## config.mk

```make
export PLATFORM = ihp-sg13g2
export DESIGN_NAME = lsu_flat
export DESIGN_NICKNAME = d
export VERILOG_FILES = /design/src/rtl/lsu_if.sv /design/src/rtl/lsu.sv /design/src/flat_wrapper.sv
export SDC_FILE = /design/constraint.sdc
export NUM_CORES = 1
export LEC_CHECK = 0
export BUFFER_PORTS_ARGS = -buffer_cell sg13g2_buf_2
export CAP_MARGIN = 20
export CORE_UTILIZATION = 35
export DETAILED_ROUTE_END_ITERATION = 7
export PLACE_DENSITY = 0.63
export SYNTH_ARGS = -nofsm -noshare
export SYNTH_HDL_FRONTEND = slang
export SYNTH_SLANG_ARGS = --single-unit
```

## constraint.sdc

```tcl
create_clock -name clk -period 3.5 [get_ports clk]
set_input_delay 0.175 -clock clk [delete_from_list [all_inputs] [get_ports clk]]
set_output_delay 0.175 -clock clk [all_outputs]
set_load 0.05 [all_outputs]
```

## src/rtl/lsu_if.sv

```systemverilog
// Shared types and the CPU/memory bus bundle of the load/store unit.
// The LSU takes the slave modport; the requester and memory together drive the master side.
package lsu_pkg;
    typedef logic [31:0] addr_t;
    typedef logic [31:0] word_t;
    typedef enum logic [1:0] {SZ_BYTE = 2'b00, SZ_HALF = 2'b01, SZ_WORD = 2'b10, SZ_ILL = 2'b11} size_t;
endpackage

interface lsu_if;
    import lsu_pkg::*;

    logic        req_valid;
    logic        req_ready;
    logic        req_we;
    logic [1:0]  req_size;
    logic        req_unsigned;
    addr_t       req_addr;
    word_t       req_wdata;
    logic        resp_valid;
    word_t       resp_rdata;
    logic        resp_err;
    addr_t       mem_addr;
    word_t       mem_wdata;
    logic        mem_we;
    word_t       mem_rdata;

    modport slave (
        input  req_valid, req_we, req_size, req_unsigned, req_addr, req_wdata, mem_rdata,
        output req_ready, resp_valid, resp_rdata, resp_err, mem_addr, mem_wdata, mem_we
    );

    modport master (
        output req_valid, req_we, req_size, req_unsigned, req_addr, req_wdata, mem_rdata,
        input  req_ready, resp_valid, resp_rdata, resp_err, mem_addr, mem_wdata, mem_we
    );
endinterface

```

## src/rtl/lsu.sv

```systemverilog
// Load/store unit: one outstanding access to a word-wide memory with a combinational read port.
// Sub-word stores are read-modify-write: read in ACCESS, write the merged word in WRITE.
module lsu
    import lsu_pkg::*;
#(
    parameter int unsigned MEM_BYTES = 1024
) (
    input logic  clk,
    input logic  rst,
    lsu_if.slave bus
);

    typedef enum logic [1:0] {IDLE, ACCESS, WRITE, RESP} state_t;

    state_t     state_q, state_d;
    size_t      size_q;
    logic [1:0] off_q;
    logic       we_q;
    logic       uns_q;
    word_t      wdata_q;
    word_t      merged_q;
    addr_t      mem_addr_q;
    word_t      rdata_q;
    logic       err_q;

    logic       req_err;
    logic       word_store;
    logic [4:0] shamt;
    logic [7:0] byte_sel;
    logic [15:0] half_sel;
    word_t      load_data;
    word_t      lane_mask;
    word_t      merge_data;

    assign req_err = (bus.req_size == SZ_ILL)
                  || (bus.req_size == SZ_HALF && bus.req_addr[0])
                  || (bus.req_size == SZ_WORD && bus.req_addr[1:0] != 2'b00)
                  || (bus.req_addr >= MEM_BYTES);

    assign word_store = we_q && (size_q == SZ_WORD);

    // NOTE: every signal written here gets a default first, so no path leaves it unassigned (no latch).
    always_comb begin
        state_d = state_q;
        unique case (state_q)
            IDLE:    if (bus.req_valid) state_d = req_err ? RESP : ACCESS;
            ACCESS:  state_d = (we_q && !word_store) ? WRITE : RESP;
            WRITE:   state_d = RESP;
            RESP:    state_d = IDLE;
            default: state_d = IDLE;
        endcase
    end

    // Lane extraction and merge, little-endian: byte i lives in bits [8i+7:8i].
    always_comb begin
        shamt    = {off_q, 3'b000};
        byte_sel = bus.mem_rdata[shamt +: 8];
        half_sel = bus.mem_rdata[{off_q[1], 4'b0000} +: 16];
        unique case (size_q)
            SZ_BYTE: load_data = uns_q ? {24'b0, byte_sel} : {{24{byte_sel[7]}}, byte_sel};
            SZ_HALF: load_data = uns_q ? {16'b0, half_sel} : {{16{half_sel[15]}}, half_sel};
            default: load_data = bus.mem_rdata;
        endcase
        lane_mask  = (size_q == SZ_BYTE) ? 32'h0000_00FF : 32'h0000_FFFF;
        merge_data = (bus.mem_rdata & ~(lane_mask << shamt)) | ((wdata_q & lane_mask) << shamt);
    end

    // NOTE: state registers use non-blocking assignments so all flops update together at the edge.
    always_ff @(posedge clk or posedge rst) begin
        if (rst) begin
            state_q    <= IDLE;
            size_q     <= SZ_BYTE;
            off_q      <= 2'b00;
            we_q       <= 1'b0;
            uns_q      <= 1'b0;
            wdata_q    <= '0;
            merged_q   <= '0;
            mem_addr_q <= '0;
            rdata_q    <= '0;
            err_q      <= 1'b0;
        end else begin
            state_q <= state_d;
            unique case (state_q)
                IDLE: if (bus.req_valid) begin
                    size_q     <= size_t'(bus.req_size);
                    off_q      <= bus.req_addr[1:0];
                    we_q       <= bus.req_we;
                    uns_q      <= bus.req_unsigned;
                    wdata_q    <= bus.req_wdata;
                    mem_addr_q <= {bus.req_addr[31:2], 2'b00};
                    if (req_err) begin
                        rdata_q <= '0;
                        err_q   <= 1'b1;
                    end
                end
                ACCESS: begin
                    if (!we_q) begin
                        rdata_q <= load_data;
                        err_q   <= 1'b0;
                    end else if (word_store) begin
                        rdata_q <= '0;
                        err_q   <= 1'b0;
                    end else begin
                        merged_q <= merge_data;
                    end
                end
                WRITE: begin
                    rdata_q <= '0;
                    err_q   <= 1'b0;
                end
                default: ;
            endcase
        end
    end

    // mem_we comes straight from registered state, so reset removes it without waiting for a clock.
    assign bus.mem_we     = (state_q == WRITE) || (state_q == ACCESS && word_store);
    assign bus.mem_wdata  = (state_q == WRITE)                  ? merged_q :
                            (state_q == ACCESS && word_store)   ? wdata_q  : '0;
    assign bus.mem_addr   = mem_addr_q;
    assign bus.req_ready  = (state_q == IDLE);
    assign bus.resp_valid = (state_q == RESP);
    assign bus.resp_rdata = rdata_q;
    assign bus.resp_err   = err_q;

endmodule

```

## src/flat_wrapper.sv

```systemverilog
// flat-port wrapper written by rule: the top's interface ports become plain ports
module lsu_flat import lsu_pkg::*;
#(
    parameter int unsigned MEM_BYTES = 1024
)
  (clk, rst, bus_req_valid, bus_req_we, bus_req_size, bus_req_unsigned, bus_req_addr, bus_req_wdata, bus_mem_rdata, bus_req_ready, bus_resp_valid, bus_resp_rdata, bus_resp_err, bus_mem_addr, bus_mem_wdata, bus_mem_we);
  lsu_if bus_i ();
  input logic clk;
  input logic rst;
  input wire logic [$bits(bus_i.req_valid)-1:0] bus_req_valid;
  input wire logic [$bits(bus_i.req_we)-1:0] bus_req_we;
  input wire logic [$bits(bus_i.req_size)-1:0] bus_req_size;
  input wire logic [$bits(bus_i.req_unsigned)-1:0] bus_req_unsigned;
  input wire logic [$bits(bus_i.req_addr)-1:0] bus_req_addr;
  input wire logic [$bits(bus_i.req_wdata)-1:0] bus_req_wdata;
  input wire logic [$bits(bus_i.mem_rdata)-1:0] bus_mem_rdata;
  output wire logic [$bits(bus_i.req_ready)-1:0] bus_req_ready;
  output wire logic [$bits(bus_i.resp_valid)-1:0] bus_resp_valid;
  output wire logic [$bits(bus_i.resp_rdata)-1:0] bus_resp_rdata;
  output wire logic [$bits(bus_i.resp_err)-1:0] bus_resp_err;
  output wire logic [$bits(bus_i.mem_addr)-1:0] bus_mem_addr;
  output wire logic [$bits(bus_i.mem_wdata)-1:0] bus_mem_wdata;
  output wire logic [$bits(bus_i.mem_we)-1:0] bus_mem_we;
  assign bus_i.req_valid = bus_req_valid;
  assign bus_i.req_we = bus_req_we;
  assign bus_i.req_size = bus_req_size;
  assign bus_i.req_unsigned = bus_req_unsigned;
  assign bus_i.req_addr = bus_req_addr;
  assign bus_i.req_wdata = bus_req_wdata;
  assign bus_i.mem_rdata = bus_mem_rdata;
  assign bus_req_ready = bus_i.req_ready;
  assign bus_resp_valid = bus_i.resp_valid;
  assign bus_resp_rdata = bus_i.resp_rdata;
  assign bus_resp_err = bus_i.resp_err;
  assign bus_mem_addr = bus_i.mem_addr;
  assign bus_mem_wdata = bus_i.mem_wdata;
  assign bus_mem_we = bus_i.mem_we;
  lsu #(.MEM_BYTES(MEM_BYTES)) u_core (.clk(clk), .rst(rst), .bus(bus_i));
endmodule
```

## ihp-sg13g2_excerpts/config.mk

```make
# Some lines of ihp-sg13g2/config.mk
# The design's config.mk overrides what is set with ?=.
export DONT_USE_CELLS += \
sg13g2_lgcp_1 \
sg13g2_sighold \
sg13g2_slgcp_1 \
sg13g2_dfrbp_2
export IO_PLACER_V ?= Metal2
export IO_PLACER_H ?= Metal3
export CORE_MARGIN ?= 17.5
export PLACE_DENSITY ?= 0.65
export MIN_ROUTING_LAYER    ?= Metal2
export MAX_ROUTING_LAYER    ?= Metal5
```

## ihp-sg13g2_excerpts/tech.lef

```lef
# Some lines of ihp-sg13g2/lef/sg13g2_tech.lef
LAYER Metal1
  TYPE ROUTING ;
  DIRECTION HORIZONTAL ;
  PITCH 0.42 ;
  WIDTH 0.16 ;
END Metal1
LAYER Metal2
  TYPE ROUTING ;
  DIRECTION VERTICAL ;
  PITCH 0.48 ;
  WIDTH 0.20 ;
END Metal2
LAYER Metal3
  TYPE ROUTING ;
  DIRECTION HORIZONTAL ;
  PITCH 0.42 ;
  WIDTH 0.20 ;
END Metal3
LAYER Metal4
  TYPE ROUTING ;
  DIRECTION VERTICAL ;
  PITCH 0.48 ;
  WIDTH 0.20 ;
END Metal4
LAYER Metal5
  TYPE ROUTING ;
  DIRECTION HORIZONTAL ;
  PITCH 0.42 ;
  WIDTH 0.20 ;
END Metal5
# Some lines of ihp-sg13g2/lef/sg13g2_stdcell.lef
SITE CoreSite
  CLASS CORE ;
  SIZE 0.48 BY 3.78 ;
END CoreSite
```

## ihp-sg13g2_excerpts/setRC.tcl

```tcl
# Some lines of ihp-sg13g2/setRC.tcl
# Resistance in kohm and capacitance in pF, per um of wire. Final timing uses extracted values instead.
set_layer_rc -layer Metal2 -resistance 2.53519E-03 -capacitance 1.69121E-04
set_layer_rc -layer Metal3 -resistance 1.54329E-03 -capacitance 1.82832E-04
set_layer_rc -layer Metal4 -resistance 6.31424E-04 -capacitance 1.66454E-04
set_layer_rc -layer Metal5 -resistance 6.84051E-04 -capacitance 8.57431E-05
set_wire_rc -signal -resistance 2.07259E-03 -capacitance 1.73072E-04
set_wire_rc -clock -resistance 2.48603E-03 -capacitance 1.44812E-04
```

## ihp-sg13g2_excerpts/cells.lib

```liberty
/* Parts of the Liberty data used for synthesis and timing (excerpt, values as in the source).
   Cells: for some kinds of gate, the type with the most instances after synthesis. Some cells of
   the worst setup path after layout are included. Delay tables are given for some arcs of that
   path. Further tables are examples, with their first few index points only. Everything else is
   left out. */
/* ihp-sg13g2/lib/sg13g2_stdcell_typ_1p20V_25C.lib */
library (sg13g2_stdcell_typ_1p20V_25C) {
  delay_model : table_lookup;
  capacitive_load_unit (1,pf);
  leakage_power_unit : "1pW";
  time_unit : "1ns";
  voltage_unit : "1V";
  nom_temperature : 25;
  nom_voltage : 1.2;
  operating_conditions (sg13g2_stdcell_typ_1p20V_25C) {
    process : 1;
    temperature : 25;
    voltage : 1.2;
  }
  power_lut_template (POWER_7x7ds1) {
    variable_1 : input_transition_time;
    variable_2 : total_output_net_capacitance;
  }
  lu_table_template (TIMING_DELAY_7x7ds1) {
    variable_1 : input_net_transition;
    variable_2 : total_output_net_capacitance;
  }
  power_lut_template (passive_POWER_7x1ds1) {
    variable_1 : input_transition_time;
  }
  cell (sg13g2_a22oi_1) {
    area : 10.8486;
    cell_leakage_power : 138.865;
    pin (Y) {
      direction : "output";
      function : "!((A1*A2)+(B1*B2))";
    }
    pin (A1) {
      direction : "input";
      capacitance : 0.00310361;
    }
    pin (A2) {
      direction : "input";
      capacitance : 0.00309569;
    }
    pin (B1) {
      direction : "input";
      capacitance : 0.00303787;
    }
    pin (B2) {
      direction : "input";
      capacitance : 0.00301539;
    }
  }
  cell (sg13g2_buf_2) {
    area : 9.072;
    pin (X) {
      direction : "output";
      function : "A";
      timing () {
        related_pin : "A";
        timing_sense : positive_unate;
        timing_type : combinational;
        cell_rise (TIMING_DELAY_7x7ds1) {
          index_1 ("0.0186, 0.0966, 0.174, 0.3294, 0.6408, 1.263, 2.5074");
          index_2 ("0.001, 0.0468, 0.078, 0.1296, 0.216, 0.36, 0.6");
          values ( \
            "0.0560683, 0.126202, 0.169967, 0.241918, 0.362315, 0.562233, 0.895548", \
            "0.0935084, 0.164723, 0.20844, 0.280341, 0.400506, 0.601202, 0.934418", \
            "0.117733, 0.190429, 0.234213, 0.306203, 0.42641, 0.626761, 0.960431", \
            "0.152792, 0.229717, 0.272788, 0.344359, 0.46425, 0.664215, 0.997503", \
            "0.200937, 0.287749, 0.330368, 0.401223, 0.520785, 0.719891, 1.05289", \
            "0.26609, 0.368462, 0.411913, 0.48229, 0.601108, 0.800279, 1.13212", \
            "0.354724, 0.48041, 0.528316, 0.600564, 0.719995, 0.917843, 1.24889" \
          );
        }
      }
    }
    pin (A) {
      direction : "input";
      capacitance : 0.00261926;
    }
  }
  cell (sg13g2_dfrbpq_1) {
    area : 48.9888;
    cell_leakage_power : 510.516;
    pin (Q) {
      direction : "output";
      function : "IQ";
      timing () {
        related_pin : "CLK";
        timing_sense : non_unate;
        timing_type : rising_edge;
        cell_rise (TIMING_DELAY_7x7ds1) {
          index_1 ("0.0186, 0.0966, 0.174, 0.3294, 0.6408, 1.263, 2.5074");
          index_2 ("0.001, 0.0234, 0.039, 0.0648, 0.108, 0.18, 0.3");
          values ( \
            "0.156312, 0.221556, 0.264872, 0.336742, 0.456284, 0.655461, 0.98727", \
            "0.193883, 0.259702, 0.303134, 0.374646, 0.494267, 0.693571, 1.02603", \
            "0.219552, 0.28525, 0.328671, 0.400172, 0.519756, 0.718981, 1.05283", \
            "0.258003, 0.323679, 0.367198, 0.438686, 0.558207, 0.75734, 1.0894", \
            "0.313349, 0.378983, 0.422406, 0.494019, 0.613563, 0.812697, 1.14462", \
            "0.389671, 0.455303, 0.498808, 0.570266, 0.689911, 0.889149, 1.22102", \
            "0.492522, 0.55849, 0.601935, 0.673454, 0.793027, 0.992345, 1.32417" \
          );
        }
      }
    }
    pin (CLK) {
      direction : "input";
      capacitance : 0.00276968;
      internal_power () {
        rise_power (passive_POWER_7x1ds1) {
          index_1 ("0.0186, 0.0966");
          values ( \
            "0.0110468, 0.0106605" \
          );
        }
      }
    }
    pin (D) {
      direction : "input";
      capacitance : 0.00141962;
    }
    pin (RESET_B) {
      direction : "input";
      capacitance : 0.00508666;
    }
    ff (IQ,IQN) {
      clear : "RESET_B'";
      clocked_on : "CLK";
      next_state : "D";
    }
  }
  cell (sg13g2_inv_1) {
    area : 5.4432;
    pin (Y) {
      direction : "output";
      function : "!(A)";
      timing () {
        related_pin : "A";
        timing_sense : negative_unate;
        timing_type : combinational;
        cell_rise (TIMING_DELAY_7x7ds1) {
          index_1 ("0.0186, 0.0966, 0.174, 0.3294, 0.6408, 1.263, 2.5074");
          index_2 ("0.001, 0.0234, 0.039, 0.0648, 0.108, 0.18, 0.3");
          values ( \
            "0.0205647, 0.0848969, 0.128137, 0.199515, 0.318905, 0.518173, 0.849492", \
            "0.0398334, 0.127379, 0.172342, 0.243951, 0.363448, 0.563548, 0.894211", \
            "0.0494593, 0.16103, 0.211237, 0.285953, 0.405855, 0.604919, 0.93662", \
            "0.06145, 0.213087, 0.276414, 0.363301, 0.491278, 0.693125, 1.02497", \
            "0.0755205, 0.288689, 0.374069, 0.487653, 0.64212, 0.86334, 1.20383", \
            "0.0904964, 0.386189, 0.508826, 0.663145, 0.869187, 1.1435, 1.52963", \
            "0.103076, 0.507299, 0.680755, 0.904929, 1.19043, 1.56201, 2.05537" \
          );
        }
      }
    }
    pin (A) {
      direction : "input";
      capacitance : 0.00286745;
    }
  }
  cell (sg13g2_mux2_1) {
    area : 18.144;
    cell_leakage_power : 246.339;
    pin (X) {
      direction : "output";
      function : "(!S*A0)+(S*A1)";
      internal_power () {
        related_pin : "S";
        rise_power (POWER_7x7ds1) {
          index_1 ("0.0186, 0.0966");
          index_2 ("0.001, 0.0234");
          values ( \
            "0.00907677, 0.00945737", \
            "0.00898543, 0.00934673" \
          );
        }
      }
    }
    pin (A0) {
      direction : "input";
      capacitance : 0.00278055;
    }
    pin (A1) {
      direction : "input";
      capacitance : 0.00288461;
    }
    pin (S) {
      direction : "input";
      capacitance : 0.00505031;
    }
  }
  cell (sg13g2_o21ai_1) {
    area : 9.072;
    cell_leakage_power : 126.64;
    pin (Y) {
      direction : "output";
      function : "!((A1+A2)*B1)";
    }
    pin (A1) {
      direction : "input";
      capacitance : 0.00337155;
    }
    pin (A2) {
      direction : "input";
      capacitance : 0.0033406;
    }
    pin (B1) {
      direction : "input";
      capacitance : 0.00320963;
    }
  }
}
```

Use of the excerpt's cells after synthesis
{"cell_type": "dfrbpq_1", "count": 135, "total_area_um2": 6613.5}
{"cell_type": "mux2_1", "count": 86, "total_area_um2": 1560.4}
{"cell_type": "o21ai_1", "count": 58, "total_area_um2": 526.2}
{"cell_type": "a22oi_1", "count": 56, "total_area_um2": 607.5}
{"cell_type": "inv_1", "count": 36, "total_area_um2": 196.0}
{"cell_type": "buf_2", "count": 26, "total_area_um2": 235.9}
{"cell_type": "other types (29)", "count": 244, "total_area_um2": 2571.0}
{"cell_type": "total", "count": 641, "total_area_um2": 12310.4}

Worst setup path after layout, arc by arc
Extracted parasitics: loads include the wires, and delays are computed at the effective capacitance, not at the whole load.
{"block": "layout_path_start", "path_type": "flip-flop to output port", "launch_clk_at_ns": 0.3631}
{"cell_type": "dfrbpq_1", "arc": "CLK->Q", "edge_in_out": "rise->rise", "input_wire_delay_ns": 0.0000, "input_transition_ns": 0.0230, "output_load_pF": 0.0212, "cell_delay_ns": 0.2172}
{"cell_type": "nor2b_1", "arc": "B_N->Y", "edge_in_out": "rise->rise", "input_wire_delay_ns": 0.0002, "input_transition_ns": 0.0932, "output_load_pF": 0.0164, "cell_delay_ns": 0.1943}
{"cell_type": "and4_1", "arc": "D->X", "edge_in_out": "rise->rise", "input_wire_delay_ns": 0.0002, "input_transition_ns": 0.1538, "output_load_pF": 0.0327, "cell_delay_ns": 0.2935}
{"cell_type": "buf_1", "arc": "A->X", "edge_in_out": "rise->rise", "input_wire_delay_ns": 0.0008, "input_transition_ns": 0.1496, "output_load_pF": 0.0280, "cell_delay_ns": 0.1768}
{"cell_type": "buf_1", "arc": "A->X", "edge_in_out": "rise->rise", "input_wire_delay_ns": 0.0003, "input_transition_ns": 0.1207, "output_load_pF": 0.0251, "cell_delay_ns": 0.1605}
{"cell_type": "buf_1", "arc": "A->X", "edge_in_out": "rise->rise", "input_wire_delay_ns": 0.0005, "input_transition_ns": 0.1089, "output_load_pF": 0.0401, "cell_delay_ns": 0.1988}
{"cell_type": "buf_1", "arc": "A->X", "edge_in_out": "rise->rise", "input_wire_delay_ns": 0.0006, "input_transition_ns": 0.1686, "output_load_pF": 0.0350, "cell_delay_ns": 0.2013}
{"cell_type": "a22oi_1", "arc": "B1->Y", "edge_in_out": "rise->fall", "input_wire_delay_ns": 0.0003, "input_transition_ns": 0.1484, "output_load_pF": 0.0093, "cell_delay_ns": 0.1181}
{"cell_type": "inv_1", "arc": "A->Y", "edge_in_out": "fall->rise", "input_wire_delay_ns": 0.0002, "input_transition_ns": 0.0884, "output_load_pF": 0.0094, "cell_delay_ns": 0.0695}
{"cell_type": "buf_2", "arc": "A->X", "edge_in_out": "rise->rise", "input_wire_delay_ns": 0.0002, "input_transition_ns": 0.0567, "output_load_pF": 0.0538, "cell_delay_ns": 0.1543}
{"block": "layout_capture", "arrival_ns": 2.1513, "required_time_ns": 3.3250, "path_slack_ns": 1.1737}

==> run metrics <==
PwrDens=502 nW/um^2; number of global-route vias before repair=6227; worst skew pair latency=0.37 ns; crit path kind=reg -> out; max-capacitance violation count=0; grt ovf=0; Core Util, Final=0.478; Max Fclk=0.430 GHz; unrepaired setup endpoints after global routing=false; clock buffer depth=3; most frequent cells in the layout=buf_2, dfrbpq_1, mux2_1, buf_1, dlygate4sd3_1; Setup crit end kind=output pin; Mapped Area=12300 sq um; post-CTS sizing=0; commonest non-fill, non-tap cell in the layout=buf_2; sequential area share after synthesis=0.537; die height=223 microns; initial antenna violation count=0; wire per inst=31.9 microns; synth unique cells=35; area fraction of the dominant cell type after synthesis=0.537; Avg Inst Size Synth=19.2 sq um; Pre-antenna DRT Iters=4; Post-Synthesis Cells=641; CP max FO=8; Final Hold Fails=0; tap cells=0; slew of the pin with the lowest slew margin=0.483 ns; period utilisation layout=0.665; worst min path class=in -> reg; Yosys warnings=1; Setup Buffers After CTS=0; row cnt=49; worst IR drop on VDD=6.53 mV; fin nets=1084; clock-pin slew on the worst setup and hold paths=0.02 ns; share of layout cells above drive strength 1=0.264; FF-to-FF setup slack=1.86 ns; clock skew=0.0120 ns; CP Launch Type=register; iteration-0 DRC count of the detailed router=219; max-fanout violation count=1; Initial Utilization=0.355; Post-synth top flop=dfrbpq_1; CTS buffer count=49; ranking of synthesized cells by area=dfrbpq_1, mux2_1, a22oi_1; Arr. time, crit path=2.15 ns; Req. time, crit path=3.32 ns; Yosys top cell by area=dfrbpq_1; Antenna diodes=0; post-synthesis register bit count=135; failing checks=fanout limit; first-pass GRT wire length=45.3 mm; Rel. slew slack=0.807; full die area=49500 sq um; fin crit period=2.33 ns; root buffer cell=buf_8; placer congestion estimate=0.591; number of I/O pins=203; largest net degree at the start of global routing=17; PortBufs=200; Num Clock Sinks=135; area grow syn2layout=34.7%; status=finished with violations; max-slew violation count=0; H-tree levels=5; clock tree from TritonCTS=built; setup TNS=0 ns; leakage power=1260 nW; hold-fix buffers at CTS=60; dpl hpwl=24.5 mm; final wirelength=31.5 mm; final setup fails=0; total track usage=0.0827; drt via density=5.99; DRT antenna net count=0; DR DRC count=0; DIE WIDTH=223 microns; via count=5908; core area=34700 sq um
==> cell type report <==
type                       instances  area (sq um)
inverter                          36           196
sequential                       135          6610
timing repair buffer             346          3430
fill                            2007         18100
multi-input combinational        411          4790
tie                                2          14.5
clock buffer                      49          1500
clock inverter                     7          38.1
==> power breakdown <==
part / internal [mW] / switching, mW / total (mW)
clock network: 1.36 / 0.558 / 1.92
logic: 1.08 / 1.85 / 2.93
registers: 3.13 / 0.343 / 3.48
total: 5.57 / 2.75 / 8.32
==> critical path, cell delays in order, from the launching register on <==
cell      delay, ns
dfrbpq_1       0.22
nor2b_1        0.19
and4_1         0.29
buf_1          0.18
buf_1          0.16
buf_1          0.20
buf_1          0.20
a22oi_1        0.12
inv_1          0.07
buf_2          0.15
==> kinds of logic after synthesis <==
| group | after synthesis | share of synthesized area |
|---|---|---|
| flip-flops | 135 | 0.537 |
| multiplexers | 87 | 0.130 |
| other | 1 | 0.000590 |
| AND/OR/NAND/NOR | 133 | 0.0964 |
| AO/OA/AOI/OAI | 191 | 0.163 |
| buffers and inverters | 94 | 0.0731 |
==> worst paths after layout <==
check                           cells after the start                            start                              end
worst max register to register                      6    u_core.state_q[0]$_DFFE_PP0P_   u_core.wdata_q[27]$_DFFE_PP0P_
worst min register to register                      2  u_core.merged_q[27]$_DFFE_PP0P_  u_core.merged_q[27]$_DFFE_PP0P_
worst min-delay path                                2                 bus_req_unsigned         u_core.uns_q$_DFFE_PP0P_
max in group asynchronous                           6                              rst   u_core.wdata_q[17]$_DFFE_PP0P_
worst max-delay path                                9    u_core.state_q[0]$_DFFE_PP0P_                bus_mem_wdata[23]
min in group asynchronous                           2                              rst  u_core.bus.resp_err$_DFFE_PP0P_
==> state kept, by name, summed over array words and instances (netlist names) <==
name	cells
u_core.bus.mem_addr	30
u_core.bus.resp_err	1
u_core.bus.resp_rdata	32
u_core.merged_q	32
u_core.off_q	2
u_core.size_q	2
u_core.state_q	2
u_core.uns_q	1
u_core.wdata_q	32
u_core.we_q	1
==> metal layers <==
layer	routed length, microns	share of wire	GRT usage
Metal4	882	0.028	0.000975
Metal2	15800	0.50	0.198
Metal5	0	0	0
Metal3	14800	0.47	0.138
==> through the flow <==
step	cell area [sq um]	hold WS (ns)	power, mW	setup WS (ns)	cells
3_5_place_dp	14000	0.279	6.38	1.65	869
2_1_floorplan	12300	0.264	5.68	0.811	642
3_3_place_gp	14000	0.274	6.36	1.73	869
6_report	16600	0.0196	8.32	1.17	986
5_1_grt	16600	0.00298	8.72	1.04	986
4_1_cts	16600	0.00173	8.36	1.24	985
==> Yosys cell counts (9+ instances only) <==
master and n:
a21oi_1 34, nor3_1 10, buf_2 26, buf_1 16, mux2_1 86, nand2_1 49, inv_1 36, a22oi_1 56
o21ai_1 58, and2_1 9, a21o_1 34, nand3_1 9, nand2b_1 11, dfrbpq_1 135, nor2_1 18, buf_4 10
Note: power is estimated with default switching activity, not from simulation.
